--- config.mk ---
export PLATFORM = ihp-sg13g2
export DESIGN_NAME = des_round_engine
export DESIGN_NICKNAME = d
export VERILOG_FILES = /design/src/rtl/des_round_engine.sv
export SDC_FILE = /design/constraint.sdc
export NUM_CORES = 1
export LEC_CHECK = 0
export BUFFER_PORTS_ARGS = -buffer_cell sg13g2_buf_4
export CAP_MARGIN = 30
export CORE_AREA = 30 30 229 232
export CTS_CLUSTER_DIAMETER = 50
export DETAILED_ROUTE_END_ITERATION = 8
export DIE_AREA = 0 0 259 262
export GPL_TIMING_DRIVEN = 0
export PLACE_DENSITY = 0.79
export SLEW_MARGIN = 10
export SYNTH_ARGS = -nofsm -noshare
export SYNTH_HDL_FRONTEND = slang
export SYNTH_SLANG_ARGS = --single-unit
--- constraint.sdc ---
create_clock -name clk -period 5.43 [get_ports clk]
set_clock_uncertainty 0.2 [all_clocks]
set_input_delay 1.086 -clock clk [delete_from_list [all_inputs] [get_ports clk]]
set_output_delay 1.086 -clock clk [all_outputs]
set_load 0.05 [all_outputs]
--- src/rtl/des_round_engine.sv ---
`default_nettype none
// ============================================================================
// Module      : des_round_engine
// Description : Iterative DES Feistel core. Runs the 16 DES rounds, one per
//               clock, on a block that has already been through the initial
//               permutation, and emits the swapped preoutput R16||L16.
//               Holds the key-schedule state (C/D rotation plus PC-2). The
//               f-function (E, S-boxes, P) lives in an external
//               combinational des_f block reached through the f_* ports.
// Ports       :
//   clk           rising-edge clock
//   rst           asynchronous active-high reset
//   i_in_valid    block/key/mode valid (taken only while idle)
//   o_in_ready    engine idle and able to accept
//   i_block_in    [0:63] IP-permuted block, L0=[0:31], R0=[32:63]
//   i_key_cd      [0:55] PC-1-permuted key, C0=[0:27], D0=[28:55]
//   i_decrypt     0=encrypt, 1=decrypt, sampled on accept
//   o_f_r         current R to des_f
//   o_f_k         current round subkey to des_f
//   i_f_out       des_f(o_f_r, o_f_k), same cycle
//   o_out_valid   preoutput valid
//   i_out_ready   downstream accepts preoutput
//   o_preoutput   [0:63] = R16||L16
//   Bit 0 is the MSB on every bus (DES bit 1 -> index 0).
// Revision    : 1.0 - initial release
// ============================================================================
module des_round_engine (
  input  logic        clk,
  input  logic        rst,
  input  logic        i_in_valid,
  output logic        o_in_ready,
  input  logic [0:63] i_block_in,
  input  logic [0:55] i_key_cd,
  input  logic        i_decrypt,
  output logic [0:31] o_f_r,
  output logic [0:47] o_f_k,
  input  logic [0:31] i_f_out,
  output logic        o_out_valid,
  input  logic        i_out_ready,
  output logic [0:63] o_preoutput
);

  typedef enum logic [1:0] {
    ST_IDLE = 2'd0,
    ST_RUN  = 2'd1,
    ST_DONE = 2'd2
  } state_t;

  // PC-2 selection table, 1-based positions into C||D.
  localparam logic [5:0] c_PC2 [0:47] = '{
    6'd14, 6'd17, 6'd11, 6'd24, 6'd1,  6'd5,
    6'd3,  6'd28, 6'd15, 6'd6,  6'd21, 6'd10,
    6'd23, 6'd19, 6'd12, 6'd4,  6'd26, 6'd8,
    6'd16, 6'd7,  6'd27, 6'd20, 6'd13, 6'd2,
    6'd41, 6'd52, 6'd31, 6'd37, 6'd47, 6'd55,
    6'd30, 6'd40, 6'd51, 6'd45, 6'd33, 6'd48,
    6'd44, 6'd49, 6'd39, 6'd56, 6'd34, 6'd53,
    6'd46, 6'd42, 6'd50, 6'd36, 6'd29, 6'd32
  };

  state_t      r_state;
  state_t      w_state_nxt;
  logic [3:0]  r_rnd;
  logic        r_dec;
  logic [0:31] r_l;
  logic [0:31] r_r;
  logic [0:27] r_c;
  logic [0:27] r_d;
  logic [0:63] r_preout;

  logic [1:0]  w_amt;
  logic [0:27] w_c_nxt;
  logic [0:27] w_d_nxt;
  logic [0:31] w_r_nxt;

  // Per-round rotation amount. Decryption walks the encrypt schedule
  // backwards: C0/D0 already equal C16/D16 (total rotation is 28), so the
  // first decrypt round uses them unrotated and later rounds rotate right.
  function automatic logic [1:0] f_shift(input logic [3:0] rnd, input logic dec);
    logic [1:0] amt;
    if (rnd == 4'd0 || rnd == 4'd1 || rnd == 4'd8 || rnd == 4'd15)
      amt = 2'd1;
    else
      amt = 2'd2;
    if (dec && rnd == 4'd0)
      amt = 2'd0;
    return amt;
  endfunction

  // 28-bit rotate; "left" moves bits toward index 0 (the MSB).
  function automatic logic [0:27] f_rot28(input logic [0:27] x, input logic [1:0] amt,
                                          input logic right);
    logic [0:27] y;
    case (amt)
      2'd1:    y = right ? {x[27], x[0:26]} : {x[1:27], x[0]};
      2'd2:    y = right ? {x[26:27], x[0:25]} : {x[2:27], x[0:1]};
      default: y = x;
    endcase
    return y;
  endfunction

  function automatic logic [0:47] f_pc2(input logic [0:55] cd);
    logic [0:47] k;
    k = '0;
    for (int i = 0; i < 48; i++)
      k[i] = cd[int'(c_PC2[i]) - 1];
    return k;
  endfunction

  // Key schedule: outside RUN the rotation is zero so f_k shows PC2(C,D).
  always_comb begin
    w_amt   = (r_state == ST_RUN) ? f_shift(r_rnd, r_dec) : 2'd0;
    w_c_nxt = f_rot28(r_c, w_amt, r_dec);
    w_d_nxt = f_rot28(r_d, w_amt, r_dec);
    w_r_nxt = r_l ^ i_f_out;
  end

  assign o_f_k       = f_pc2({w_c_nxt, w_d_nxt});
  assign o_f_r       = r_r;
  assign o_preoutput = r_preout;

  // State register.
  always_ff @(posedge clk or posedge rst) begin
    if (rst)
      r_state <= ST_IDLE;
    else
      r_state <= w_state_nxt;
  end

  // Next state and handshake outputs.
  always_comb begin
    w_state_nxt = r_state;
    o_in_ready  = 1'b0;
    o_out_valid = 1'b0;
    case (r_state)
      ST_IDLE: begin
        o_in_ready = 1'b1;
        if (i_in_valid)
          w_state_nxt = ST_RUN;
      end
      ST_RUN: begin
        if (r_rnd == 4'd15)
          w_state_nxt = ST_DONE;
      end
      ST_DONE: begin
        o_out_valid = 1'b1;
        if (i_out_ready)
          w_state_nxt = ST_IDLE;
      end
      default: w_state_nxt = ST_IDLE;
    endcase
  end

  // Datapath: load on accept, one Feistel round per RUN cycle.
  always_ff @(posedge clk or posedge rst) begin
    if (rst) begin
      r_rnd    <= 4'd0;
      r_dec    <= 1'b0;
      r_l      <= '0;
      r_r      <= '0;
      r_c      <= '0;
      r_d      <= '0;
      r_preout <= '0;
    end else begin
      case (r_state)
        ST_IDLE: begin
          if (i_in_valid) begin
            r_l   <= i_block_in[0:31];
            r_r   <= i_block_in[32:63];
            r_c   <= i_key_cd[0:27];
            r_d   <= i_key_cd[28:55];
            r_dec <= i_decrypt;
            r_rnd <= 4'd0;
          end
        end
        ST_RUN: begin
          r_l   <= r_r;
          r_r   <= w_r_nxt;
          r_c   <= w_c_nxt;
          r_d   <= w_d_nxt;
          r_rnd <= r_rnd + 4'd1;
          // Final swap: preoutput is R16||L16.
          if (r_rnd == 4'd15)
            r_preout <= {w_r_nxt, r_r};
        end
        default: ;
      endcase
    end
  end

endmodule
`default_nettype wire

--- ihp-sg13g2_excerpts/config.mk ---
# Some lines of ihp-sg13g2/config.mk
# A value set with ?= is a default, which the design's own settings replace.
export DONT_USE_CELLS += \
sg13g2_lgcp_1 \
sg13g2_sighold \
sg13g2_slgcp_1 \
sg13g2_dfrbp_2
export IO_PLACER_V ?= Metal2
export IO_PLACER_H ?= Metal3
export MIN_ROUTING_LAYER    ?= Metal2
export MAX_ROUTING_LAYER    ?= Metal5
--- ihp-sg13g2_excerpts/tech.lef ---
# Some lines of ihp-sg13g2/lef/sg13g2_tech.lef
LAYER Metal2
  TYPE ROUTING ;
  DIRECTION VERTICAL ;
  PITCH 0.48 ;
  WIDTH 0.20 ;
END Metal2
LAYER Metal3
  TYPE ROUTING ;
  DIRECTION HORIZONTAL ;
  PITCH 0.42 ;
  WIDTH 0.20 ;
END Metal3
LAYER Metal4
  TYPE ROUTING ;
  DIRECTION VERTICAL ;
  PITCH 0.48 ;
  WIDTH 0.20 ;
END Metal4
LAYER Metal5
  TYPE ROUTING ;
  DIRECTION HORIZONTAL ;
  PITCH 0.42 ;
  WIDTH 0.20 ;
END Metal5
# Some lines of ihp-sg13g2/lef/sg13g2_stdcell.lef
SITE CoreSite
  CLASS CORE ;
  SIZE 0.48 BY 3.78 ;
END CoreSite
--- ihp-sg13g2_excerpts/setRC.tcl ---
# Some lines of ihp-sg13g2/setRC.tcl
# kohm/um and pF/um, for estimates until the routed wires are extracted.
set_layer_rc -layer Metal2 -resistance 2.53519E-03 -capacitance 1.69121E-04
set_layer_rc -layer Metal3 -resistance 1.54329E-03 -capacitance 1.82832E-04
set_layer_rc -layer Metal4 -resistance 6.31424E-04 -capacitance 1.66454E-04
set_layer_rc -layer Metal5 -resistance 6.84051E-04 -capacitance 8.57431E-05
set_wire_rc -signal -resistance 2.07259E-03 -capacitance 1.73072E-04
set_wire_rc -clock -resistance 2.48603E-03 -capacitance 1.44812E-04
--- ihp-sg13g2_excerpts/cells.lib ---
/* An excerpt, not the whole library; the values are those that the flow read. Cells: for some kinds
   of gate, the type with the most instances after synthesis of the first run. It also covers part
   of the worst setup path after synthesis of the first run. Delay tables are given for some arcs of
   that path, cut to the rows and columns near its slews and loads. Further tables are examples,
   with their first few index points only. Everything else is left out. */
/* ihp-sg13g2/lib/sg13g2_stdcell_typ_1p20V_25C.lib */
library (sg13g2_stdcell_typ_1p20V_25C) {
  delay_model : table_lookup;
  capacitive_load_unit (1,pf);
  leakage_power_unit : "1pW";
  time_unit : "1ns";
  voltage_unit : "1V";
  nom_temperature : 25;
  nom_voltage : 1.2;
  operating_conditions (sg13g2_stdcell_typ_1p20V_25C) {
    process : 1;
    temperature : 25;
    voltage : 1.2;
  }
  lu_table_template (TIMING_DELAY_7x7ds1) {
    variable_1 : input_net_transition;
    variable_2 : total_output_net_capacitance;
  }
  power_lut_template (passive_POWER_7x1ds1) {
    variable_1 : input_transition_time;
  }
  cell (sg13g2_and3_1) {
    area : 12.7008;
    pin (X) {
      direction : "output";
      function : "(A*B*C)";
      timing () {
        related_pin : "B";
        timing_sense : positive_unate;
        timing_type : combinational;
        cell_rise (TIMING_DELAY_7x7ds1) {
          index_1 ("0.0186, 0.0966");
          index_2 ("0.001, 0.0234");
          values ( \
            "0.0991048, 0.174572", \
            "0.129781, 0.205969" \
          );
        }
      }
    }
    pin (A) {
      direction : "input";
      capacitance : 0.00253572;
    }
    pin (B) {
      direction : "input";
      capacitance : 0.00251441;
    }
    pin (C) {
      direction : "input";
      capacitance : 0.00252248;
    }
  }
  cell (sg13g2_buf_4) {
    area : 14.5152;
    pin (X) {
      direction : "output";
      function : "A";
      timing () {
        related_pin : "A";
        timing_sense : positive_unate;
        timing_type : combinational;
        cell_rise (TIMING_DELAY_7x7ds1) {
          index_1 ("0.0186, 0.0966, 0.174");
          index_2 ("0.001, 0.0936");
          values ( \
            "0.0708627, 0.146472", \
            "0.112562, 0.189354", \
            "0.142069, 0.221334" \
          );
        }
      }
    }
    pin (A) {
      direction : "input";
      capacitance : 0.00370215;
    }
  }
  cell (sg13g2_buf_8) {
    area : 23.5872;
    pin (X) {
      direction : "output";
      function : "A";
      timing () {
        related_pin : "A";
        timing_sense : positive_unate;
        timing_type : combinational;
        cell_rise (TIMING_DELAY_7x7ds1) {
          index_1 ("0.0186, 0.0966");
          index_2 ("0.001, 0.1872");
          values ( \
            "0.0558704, 0.128711", \
            "0.0936785, 0.167695" \
          );
        }
      }
    }
    pin (A) {
      direction : "input";
      capacitance : 0.00856578;
    }
  }
  cell (sg13g2_dfrbpq_1) {
    area : 48.9888;
    cell_leakage_power : 510.516;
    pin (Q) {
      direction : "output";
      function : "IQ";
      timing () {
        related_pin : "CLK";
        timing_sense : non_unate;
        timing_type : rising_edge;
        cell_fall (TIMING_DELAY_7x7ds1) {
          index_1 ("0.0186, 0.0966, 0.174");
          index_2 ("0.001, 0.0234");
          values ( \
            "0.154285, 0.209118", \
            "0.191894, 0.246853", \
            "0.217177, 0.272107" \
          );
        }
      }
    }
    pin (CLK) {
      direction : "input";
      capacitance : 0.00276968;
      internal_power () {
        rise_power (passive_POWER_7x1ds1) {
          index_1 ("0.0186, 0.0966, 0.174");
          values ( \
            "0.0110468, 0.0106605, 0.0106869" \
          );
        }
      }
    }
    pin (D) {
      direction : "input";
      capacitance : 0.00141962;
    }
    pin (RESET_B) {
      direction : "input";
      capacitance : 0.00508666;
    }
    ff (IQ,IQN) {
      clear : "RESET_B'";
      clocked_on : "CLK";
      next_state : "D";
    }
  }
  cell (sg13g2_inv_1) {
    area : 5.4432;
    cell_leakage_power : 63.0032;
    pin (Y) {
      direction : "output";
      function : "!(A)";
    }
    pin (A) {
      direction : "input";
      capacitance : 0.00286745;
    }
  }
  cell (sg13g2_nand2_1) {
    area : 7.2576;
    cell_leakage_power : 81.2456;
    pin (Y) {
      direction : "output";
      function : "!(A*B)";
    }
    pin (A) {
      direction : "input";
      capacitance : 0.00288593;
    }
    pin (B) {
      direction : "input";
      capacitance : 0.00297812;
    }
  }
  cell (sg13g2_nor2_1) {
    area : 7.2576;
    pin (Y) {
      direction : "output";
      function : "!(A+B)";
      timing () {
        related_pin : "A";
        timing_sense : negative_unate;
        timing_type : combinational;
        cell_rise (TIMING_DELAY_7x7ds1) {
          index_1 ("0.0186, 0.0966");
          index_2 ("0.001, 0.0234");
          values ( \
            "0.0419479, 0.172917", \
            "0.0656106, 0.20404" \
          );
        }
      }
      timing () {
        related_pin : "B";
        timing_sense : negative_unate;
        timing_type : combinational;
        cell_fall (TIMING_DELAY_7x7ds1) {
          index_1 ("0.0186, 0.0966");
          index_2 ("0.001, 0.0234");
          values ( \
            "0.0219387, 0.0737406", \
            "0.0431965, 0.119781" \
          );
        }
      }
    }
    pin (A) {
      direction : "input";
      capacitance : 0.00304068;
    }
    pin (B) {
      direction : "input";
      capacitance : 0.00291906;
    }
  }
  cell (sg13g2_o21ai_1) {
    area : 9.072;
    cell_leakage_power : 126.64;
    pin (Y) {
      direction : "output";
      function : "!((A1+A2)*B1)";
      timing () {
        related_pin : "A2";
        timing_sense : negative_unate;
        timing_type : combinational;
        cell_rise (TIMING_DELAY_7x7ds1) {
          index_1 ("0.0186, 0.0966, 0.174");
          index_2 ("0.039, 0.0648");
          values ( \
            "0.323736, 0.501108", \
            "0.359716, 0.537206", \
            "0.394957, 0.572486" \
          );
        }
      }
    }
    pin (A1) {
      direction : "input";
      capacitance : 0.00337155;
    }
    pin (A2) {
      direction : "input";
      capacitance : 0.0033406;
    }
    pin (B1) {
      direction : "input";
      capacitance : 0.00320963;
    }
  }
}
Cells and area after synthesis of the first run, for the excerpt's cell types
- instances and area (library cell ; count ; area (µm²)):
    o21ai_1 ; 271 ; 2458.5
    dfrbpq_1 ; 191 ; 9356.9
    nand2_1 ; 125 ; 907.2
    inv_1 ; 114 ; 620.5
    nor2_1 ; 72 ; 522.5
    buf_4 ; 15 ; 217.7
    buf_8 ; 8 ; 188.7
    and3_1 ; 1 ; 12.7
    types not in the excerpt (20) ; 686 ; 7455.1
    all cells ; 1483 ; 21739.8

Worst setup path after synthesis of the first run, arc by arc
OpenSTA, ideal clock, no wires.
- path kind: reg-to-output
- clock arrival at the launching flip-flop: 0.0000 ns
- arcs (library cell ; timing arc ; edges ; slew at the input (ns) ; load (pF) ; arc delay (ns)):
    dfrbpq_1 ; CLK->Q ; rise->fall ; 0.0000 ; 0.0084 ; 0.1635
    buf_8 ; A->X ; fall->fall ; 0.0358 ; 0.0202 ; 0.0780
    nor2_1 ; A->Y ; fall->rise ; 0.0238 ; 0.0039 ; 0.0603
    buf_4 ; A->X ; rise->rise ; 0.0511 ; 0.0254 ; 0.1082
    and3_1 ; B->X ; rise->rise ; 0.0434 ; 0.0039 ; 0.1185
    buf_4 ; A->X ; rise->rise ; 0.0366 ; 0.0206 ; 0.0965
    buf_8 ; A->X ; rise->rise ; 0.0384 ; 0.0328 ; 0.0780
    nor2_1 ; B->Y ; rise->fall ; 0.0306 ; 0.0036 ; 0.0315
    buf_4 ; A->X ; fall->fall ; 0.0305 ; 0.0293 ; 0.0878
    buf_4 ; A->X ; fall->fall ; 0.0373 ; 0.0315 ; 0.0926
    o21ai_1 ; A2->Y ; fall->rise ; 0.0391 ; 0.0500 ; 0.4088
- data arrival time: 1.3238 ns
- data required time: 4.1440 ns
- slack: 2.8202 ns

==> summary.txt, run 1 <==
Worst setup path
  – Req. time, crit path: 4140 ps
  – Worst-case reg-to-reg path depth: 12
  – Critical path class: reg -> out
  – Worst Setup Start Kind: flip-flop
  – Max incr delay on CP: around 250 ps
  – Crit path max-delay family: buffers and inverters
  – Slowest cell on the critical path: buf_1
  – Crit-path cells: buf_1 > buf_1 > nor2_1 > buf_4 > buf_1 > buf_8 > buf_1 > buf_8 > buf_1 > buf_1 > buf_1 > o21ai_1 > o21ai_1 > buf_4
  – Crit path depth: 14
  – Crit path top cell by count: buf_1
  – WP data arrival: 2850 ps
  – Worst Setup End Kind: output pin
  – Peak fanout along the critical path: 8
  – Buffers and inverters on the worst path: 11

Yosys
  – Register bit total from synthesis: 191
  – Synthesized area per cell: 14.7 um2
  – Synthesized instance count: roughly 1,500
  – Yosys cell types: 28
  – Ys Warns: 1
  – Net Count, Synth: 1,640
  – Mapped Area: about 22,000 um2
  – Register area share after synthesis: 43.0%

Routing
  – Routed WL: 74,200 um
  – Metal3 WL: 34,200 um
  – DR top layer: Metal5
  – Final routed DRC violation total: 0
  – Antenna-violating nets left: 0
  – First DRT Iteration DRCs: roughly 1,400
  – Vias: between 10,000 and 15,000
  – WL Metal4: 7040 um
  – Drt wl/cell: 37.4 um
  – Total iterations of the first detailed-routing run: 5
  – Vias per cell: 7.02
  – Metal2 Routed Length: 32,800 um

Placed design
  – Input/output buffers: approximately 300
  – Gp weighted congestion: roughly 0.6
  – Detailed Place HPWL: 60,300 um
  – Post-Place Setup Slack: ~1700 ps

CTS
  – CTS Hold Bufs: 0
  – Clock Latency Late Sink: 370 ps
  – Clock Root Buffer: buf_8
  – H-tree depth: 5
  – Clk pin slew, worst setup/hold paths: 30 ps
  – Clock sinks: between 150 and 200
  – Worst-case clock buffer depth: 3
  – Post-CTS Setup Bufs: 0
  – CTS resizes: 0
  – CTS tree: built
  – Num CTS Buffers: 49

Worst hold path
  – Worst Hold Depth: 2
  – HP Class: reg -> reg

Final layout
  – Synth-to-Final Area Change: 32.1%
  – Nets: 2,143
  – Commonest non-fill, non-tap cell in the layout: buf_4
  – Diode count: 0
  – Share of post-route cells with drive strength above 1: a little over a fifth
  – Most frequent cells in the layout: 316 x buf_4, 271 x o21ai_1, 225 x buf_1, 191 x dfrbpq_1, 125 x nand2_1

Pwr
  – Sequential Power Share: 30.6%
  – Max IR drop VDD: around 8400 uV
  – Clock Power Share: 13.0%
  – P_sw: 4.45 mW
  – Lkg Pwr: roughly 940 nW
  – Power per cell area: 360 nW/um2
  – Internal: 5.88 mW
  – Total Power: 10.3 mW
  – Switching Share: between 40% and 50%
  – Comb pwr share: 56.4%

Status
  – Outcome: complete, but fails checks
  – Failing checks: max-fanout violations

STA
  – Final hold vios: 0
  – Slew @ Worst Pin: 321 ps
  – Hold Worst Slack: 96.3 ps
  – Fmax achieved: 242 MHz
  – Slew Viols, Final: 0
  – Period Utilization, post-route: 76.2%
  – Slew headroom: 87.2%
  – Max-fanout violation count: 1
  – Final min period: 4140 ps
  – Setup Viol. Count Final: 0
  – PnR worst setup slack: between 1000 and 1500 ps
  – RSZ-0062 raised after global routing: no

GRT
  – Initial antenna violation count: 0
  – GRT Overall Usage: 13.8%
  – First-pass GRT wire length: 106,000 um
  – Vias in the first global route: 13,500
  – Final global-route overflow total: 0
  – Largest net degree at the start of global routing: 17

Floorplanning
  – Initial core utilization: 54.6%
  – Die Wd: 259 um
  – Core area: 39,800 um2
  – DIE AREA: a little under 70,000 um2
  – Tapcells: 0
  – Die Height: 262 um
  – # rows: 53
  – Num ports: 303

Flow run
  – Max Cap Viol: 0
==> Yosys cell counts, drive strengths merged <==
| master | instances | area share, % |
|---|---|---|
| buf | 135 | 5.9 |
| dfrbpq | 191 | 43 |
| nand2b | 111 | 4.6 |
| o21ai | 271 | 11 |
| and2 | 46 | 1.9 |
| and3 | 1 | 0.058 |
| a22oi | 56 | 2.8 |
| nand3 | 7 | 0.29 |
| nand2 | 126 | 4.2 |
| a21oi | 86 | 3.6 |
| a221oi | 72 | 4.8 |
| and4 | 2 | 0.13 |
| nor3 | 43 | 2.5 |
| a21o | 8 | 0.47 |
| nor2 | 73 | 2.5 |
| mux2 | 40 | 3.3 |
| nand3b | 40 | 2.3 |
| xnor2 | 32 | 2.1 |
| nor2b | 28 | 1.2 |
| inv | 115 | 2.9 |
==> logic make-up after synthesis <==
group | share of synthesized area, %
AO/OA/AOI/OAI | 23.0
AND/OR/NAND/NOR | 19.7
buffers and inverters | 8.81
flip-flops | 43.0
multiplexers | 3.34
XOR/XNOR | 2.14
==> worst register-to-register path, stage delays in order, from the launching register on <==
cell and delay (ps):
dfrbpq_1 200, buf_1 130, buf_1 210, nor2_1 100
buf_4 110, buf_1 240, buf_8 150, buf_1 250
buf_1 170, buf_1 200, nand2b_1 100, o21ai_1 110
a22oi_1 80
==> worst paths after layout <==
check / slack, ps / startpoint / to
max: 1290 / r_state[1]$_DFFE_PP0P_ / o_f_k[18]
min: 100 / r_l[22]$_DFFE_PP0P_ / r_l[22]$_DFFE_PP0P_
max reg2reg: 3070 / r_state[1]$_DFFE_PP0P_ / r_d[17]$_DFFE_PP0P_
min reg2reg: 100 / r_l[22]$_DFFE_PP0P_ / r_l[22]$_DFFE_PP0P_
max in group asynchronous: 3210 / rst / o_preoutput[59]$_DFFE_PP0P_
min in group asynchronous: 1050 / rst / r_l[11]$_DFFE_PP0P_
==> per-stage QoR <==
step                      setup TNS, ps  utilization [%]  instance area [um2]  std cells
after floorplan                       0                -                21700       1483
after global placement          -136480             65.6                26100       1784
after detailed placement              0             68.3                27200       1935
after CTS                             0             72.1                28700       1985
after global routing                  0             72.1                28700       1985
final                                 0             72.1                28700       1985
==> power by group through the flow <==
stage / clock network [mW] / registers, mW / logic, mW
2_1_floorplan: 0 / 3.53 / 3.28
3_3_place_gp: 0 / 3.18 / 5.41
3_5_place_dp: 0 / 3.16 / 5.71
4_1_cts: 1.34 / 3.15 / 5.75
5_1_grt: 1.39 / 3.20 / 6.17
6_report: 1.35 / 3.16 / 5.83
==> area by class of cell <==
cell class | instances | area [um2]
plain buffers | 135 | 1290
clock buffers | 49 | 1500
clock inverters | 1 | 5.44
repair buffers | 452 | 5460
flip-flops and latches | 191 | 9360
multi-input cells | 1042 | 10500
inverters | 115 | 628
fillers | 1812 | 11100
==> registers in the layout, indices dropped and copies added, names as in the netlist <==
register	count
r_dec	1
o_f_r	32
r_rnd	4
o_preoutput	64
r_l	32
r_state	2
r_c	28
r_d	28
==> per-layer routing <==
metal / track usage [%] / vias up
Metal5: 0 / -
Metal4: 1.48 / 34
Metal3: 22.4 / 924
Metal2: 32.6 / 6688
Metal1: - / 6288
Power figures use the tool's default switching activity.
==> inputs of run 2 (changes only) <==
clock period = 4.1 ns   (was 5.43 ns; I/O delays follow)
==> summary.txt, run 2 (same netlist as run 1, synthesis figures left out) <==
Status
  – Outcome: complete, but fails checks
  – Failing checks: max-fanout violations

GRT
  – Global-route track usage on Metal2: 32.1% (-0.50 points)
  – Metal4 Use GR: 1.19% (-0.28 points)
  – Grt Metal3 use: 22.6% (+0.25 points)
  – Vias in the first global route: 13,300 (-1.7%)
  – First-pass GRT wire length: 105,000 um (-1.1%)
  – GRT Overall Usage: 13.7% (-0.10 points)
  – Largest net degree at the start of global routing: 17 (unchanged)
  – Final global-route overflow total: 0 (unchanged)
  – Initial antenna violation count: 0 (unchanged)
  – Grt peak-use layer: Metal2

Worst hold path
  – Hold path endpoint: r_l[24]$_DFFE_PP0P_
  – Hold path startpoint: r_l[24]$_DFFE_PP0P_
  – Worst Hold Depth: 2 (unchanged)
  – HP Class: reg -> reg

CTS
  – Post-CTS Setup Bufs: 0 (unchanged)
  – CTS resizes: 0 (unchanged)
  – Worst-case clock buffer depth: 3 (unchanged)
  – Clk pin slew, worst setup/hold paths: 30 ps (about the same)
  – Clock Latency Late Sink: 380 ps (about the same)
  – Clock sinks: 191 (unchanged)
  – CTS Hold Bufs: 0 (unchanged)
  – Num CTS Buffers: 49 (unchanged)
  – Clock Root Buffer: buf_8
  – CTS tree: built
  – H-tree depth: 5 (unchanged)

Floorplanning
  – DIE AREA: 67,900 um2 (unchanged)
  – Die Height: 262 um (unchanged)
  – Initial core utilization: 54.6% (unchanged)
  – Num ports: 303 (unchanged)
  – Die Wd: 259 um (unchanged)
  – Tapcells: 0 (unchanged)
  – # rows: 53 (unchanged)
  – Core area: 39,800 um2 (unchanged)

STA
  – Setup Viol. Count Final: 0 (unchanged)
  – RSZ-0062 raised after global routing: no
  – Max-fanout violation count: 1 (unchanged)
  – PnR worst setup slack: 204 ps (-1090 ps)
  – Slew headroom: 87.6% (+0.47 points)
  – Final hold vios: 0 (unchanged)
  – Final min period: 3900 ps
  – Fmax achieved: 257 MHz
  – Hold Worst Slack: 94.9 ps (-1.41 ps)
  – Slew Viols, Final: 0 (unchanged)
  – Slew @ Worst Pin: 310 ps (-11.8 ps)
  – Period Utilization, post-route: a little over nine tenths
  – Setup TNS Final: 0 ps (unchanged)

Final layout
  – Final core utilization: 72.2% (about the same)
  – Diode count: 0 (unchanged)
  – Nets: 2,144 (+0.047%)
  – Commonest non-fill, non-tap cell in the layout: buf_4
  – Max FFs per register: 64 (unchanged)
  – Share of post-route cells with drive strength above 1: 22.0% (+0.039 points)
  – Synth-to-Final Area Change: 32.1% (about the same)
  – Most frequent cells in the layout: 316 x buf_4, 271 x o21ai_1, 226 x buf_1, 191 x dfrbpq_1, 125 x nand2_1

Routing
  – Total iterations of the first detailed-routing run: 5 (unchanged)
  – Drt wl/cell: 37.0 um (-1.1%)
  – First DRT Iteration DRCs: 1,328 (-2.8%)
  – Metal3 WL: 34,400 um (+0.54%)
  – Vias: 13,700 (-1.3%)
  – Metal2 Routed Length: 32,100 um (-2.2%)
  – Final routed DRC violation total: 0 (unchanged)
  – Antenna-violating nets left: 0 (unchanged)
  – Routed WL: 73,400 um (-1.1%)
  – Vias per cell: 6.92 (-1.4%)
  – WL Metal4: 6850 um (-2.7%)

Worst setup path
  – Worst Setup End Kind: output pin
  – WP data arrival: 2880 ps (+30 ps)
  – Crit-path cells: buf_1 > buf_1 > nor2_1 > buf_4 > buf_1 > buf_8 > buf_1 > buf_8 > buf_1 > buf_1 > buf_1 > o21ai_1 > o21ai_1 > buf_4
  – Worst-case reg-to-reg path depth: 12 (unchanged)
  – Slowest cell on the critical path: buf_1
  – Buffers and inverters on the worst path: 11 (unchanged)
  – R2r endpoint: r_d[8]$_DFFE_PP0P_
  – Crit path depth: 14 (unchanged)
  – Worst Setup Start Kind: flip-flop
  – Crit path top cell by count: buf_1
  – R2r startpoint: r_state[1]$_DFFE_PP0P_
  – Max incr delay on CP: 260 ps (about the same)
  – Critical path class: reg -> out
  – Req. time, crit path: 3080 ps (-1060 ps)
  – Reg2Reg Setup Slack: 1740 ps (-1330 ps)
  – Peak fanout along the critical path: 8 (unchanged)
  – Crit path max-delay family: buffers and inverters

Placed design
  – Input/output buffers: 301 (unchanged)
  – Post-Place Setup Slack: 662 ps (-1060 ps)
  – Gp weighted congestion: 0.612 (-0.52%)
  – Detailed Place HPWL: 60,300 um (about the same)

Pwr
  – Lkg Pwr: 929 nW (-0.95%)
  – Power per cell area: 476 nW/um2 (+32%)
  – Total Power: 13.7 mW (+32%)
  – Max IR drop VDD: 11,300 uV (+34%)

Flow run
  – Max Cap Viol: 0 (unchanged)
## run 2: per-layer routing
| layer | vias to the layer above | share of wire, % |
|---|---|---|
| Metal1 | 6288 | - |
| Metal2 | 6503 | 44 |
| Metal3 | 937 | 47 |
| Metal4 | 18 | 9.3 |
| Metal5 | - | 0.17 |
## run 2: metrics by stage
stage / cell area (um2) / instances
after floorplan: 21700 / 1483
after global placement: 26100 / 1784
after detailed placement: 27200 / 1936
after CTS: 28700 / 1986
after global routing: 28700 / 1986
final: 28700 / 1986
## run 2: power by group
group	switching, mW	internal (mW)	total, mW
sequential	0.457	3.73	4.19
clock	0.614	1.16	1.77
combinational	4.81	2.89	7.70
total	5.88	7.79	13.7
## run 2: worst max path at each step
stage	start	endpoint
after floorplan	rst	o_f_r[0]$_DFFE_PP0P_
after global placement	rst	r_c[15]$_DFFE_PP0P_
after detailed placement	r_state[1]$_DFFE_PP0P_	o_f_k[45]
after CTS	r_state[1]$_DFFE_PP0P_	o_f_k[45]
after global routing	r_state[1]$_DFFE_PP0P_	o_f_k[18]
final	r_state[1]$_DFFE_PP0P_	o_f_k[45]
## run 2: final cells by class
class | instances | area [um2]
sequential | 191 | 9360
buffer | 135 | 1290
clock buffer | 49 | 1500
inverter | 115 | 630
timing repair buffer | 453 | 5470
clock inverter | 1 | 5.44
fill | 1852 | 11100
multi-input combinational | 1042 | 10500
## run 2: worst min-delay path: cells and delay by family (launching register included)
kind | cells | cell delay, ps
flip-flops | 1 | 180
AND/OR/NAND/NOR | 1 | 40
AO/OA/AOI/OAI | 1 | 40
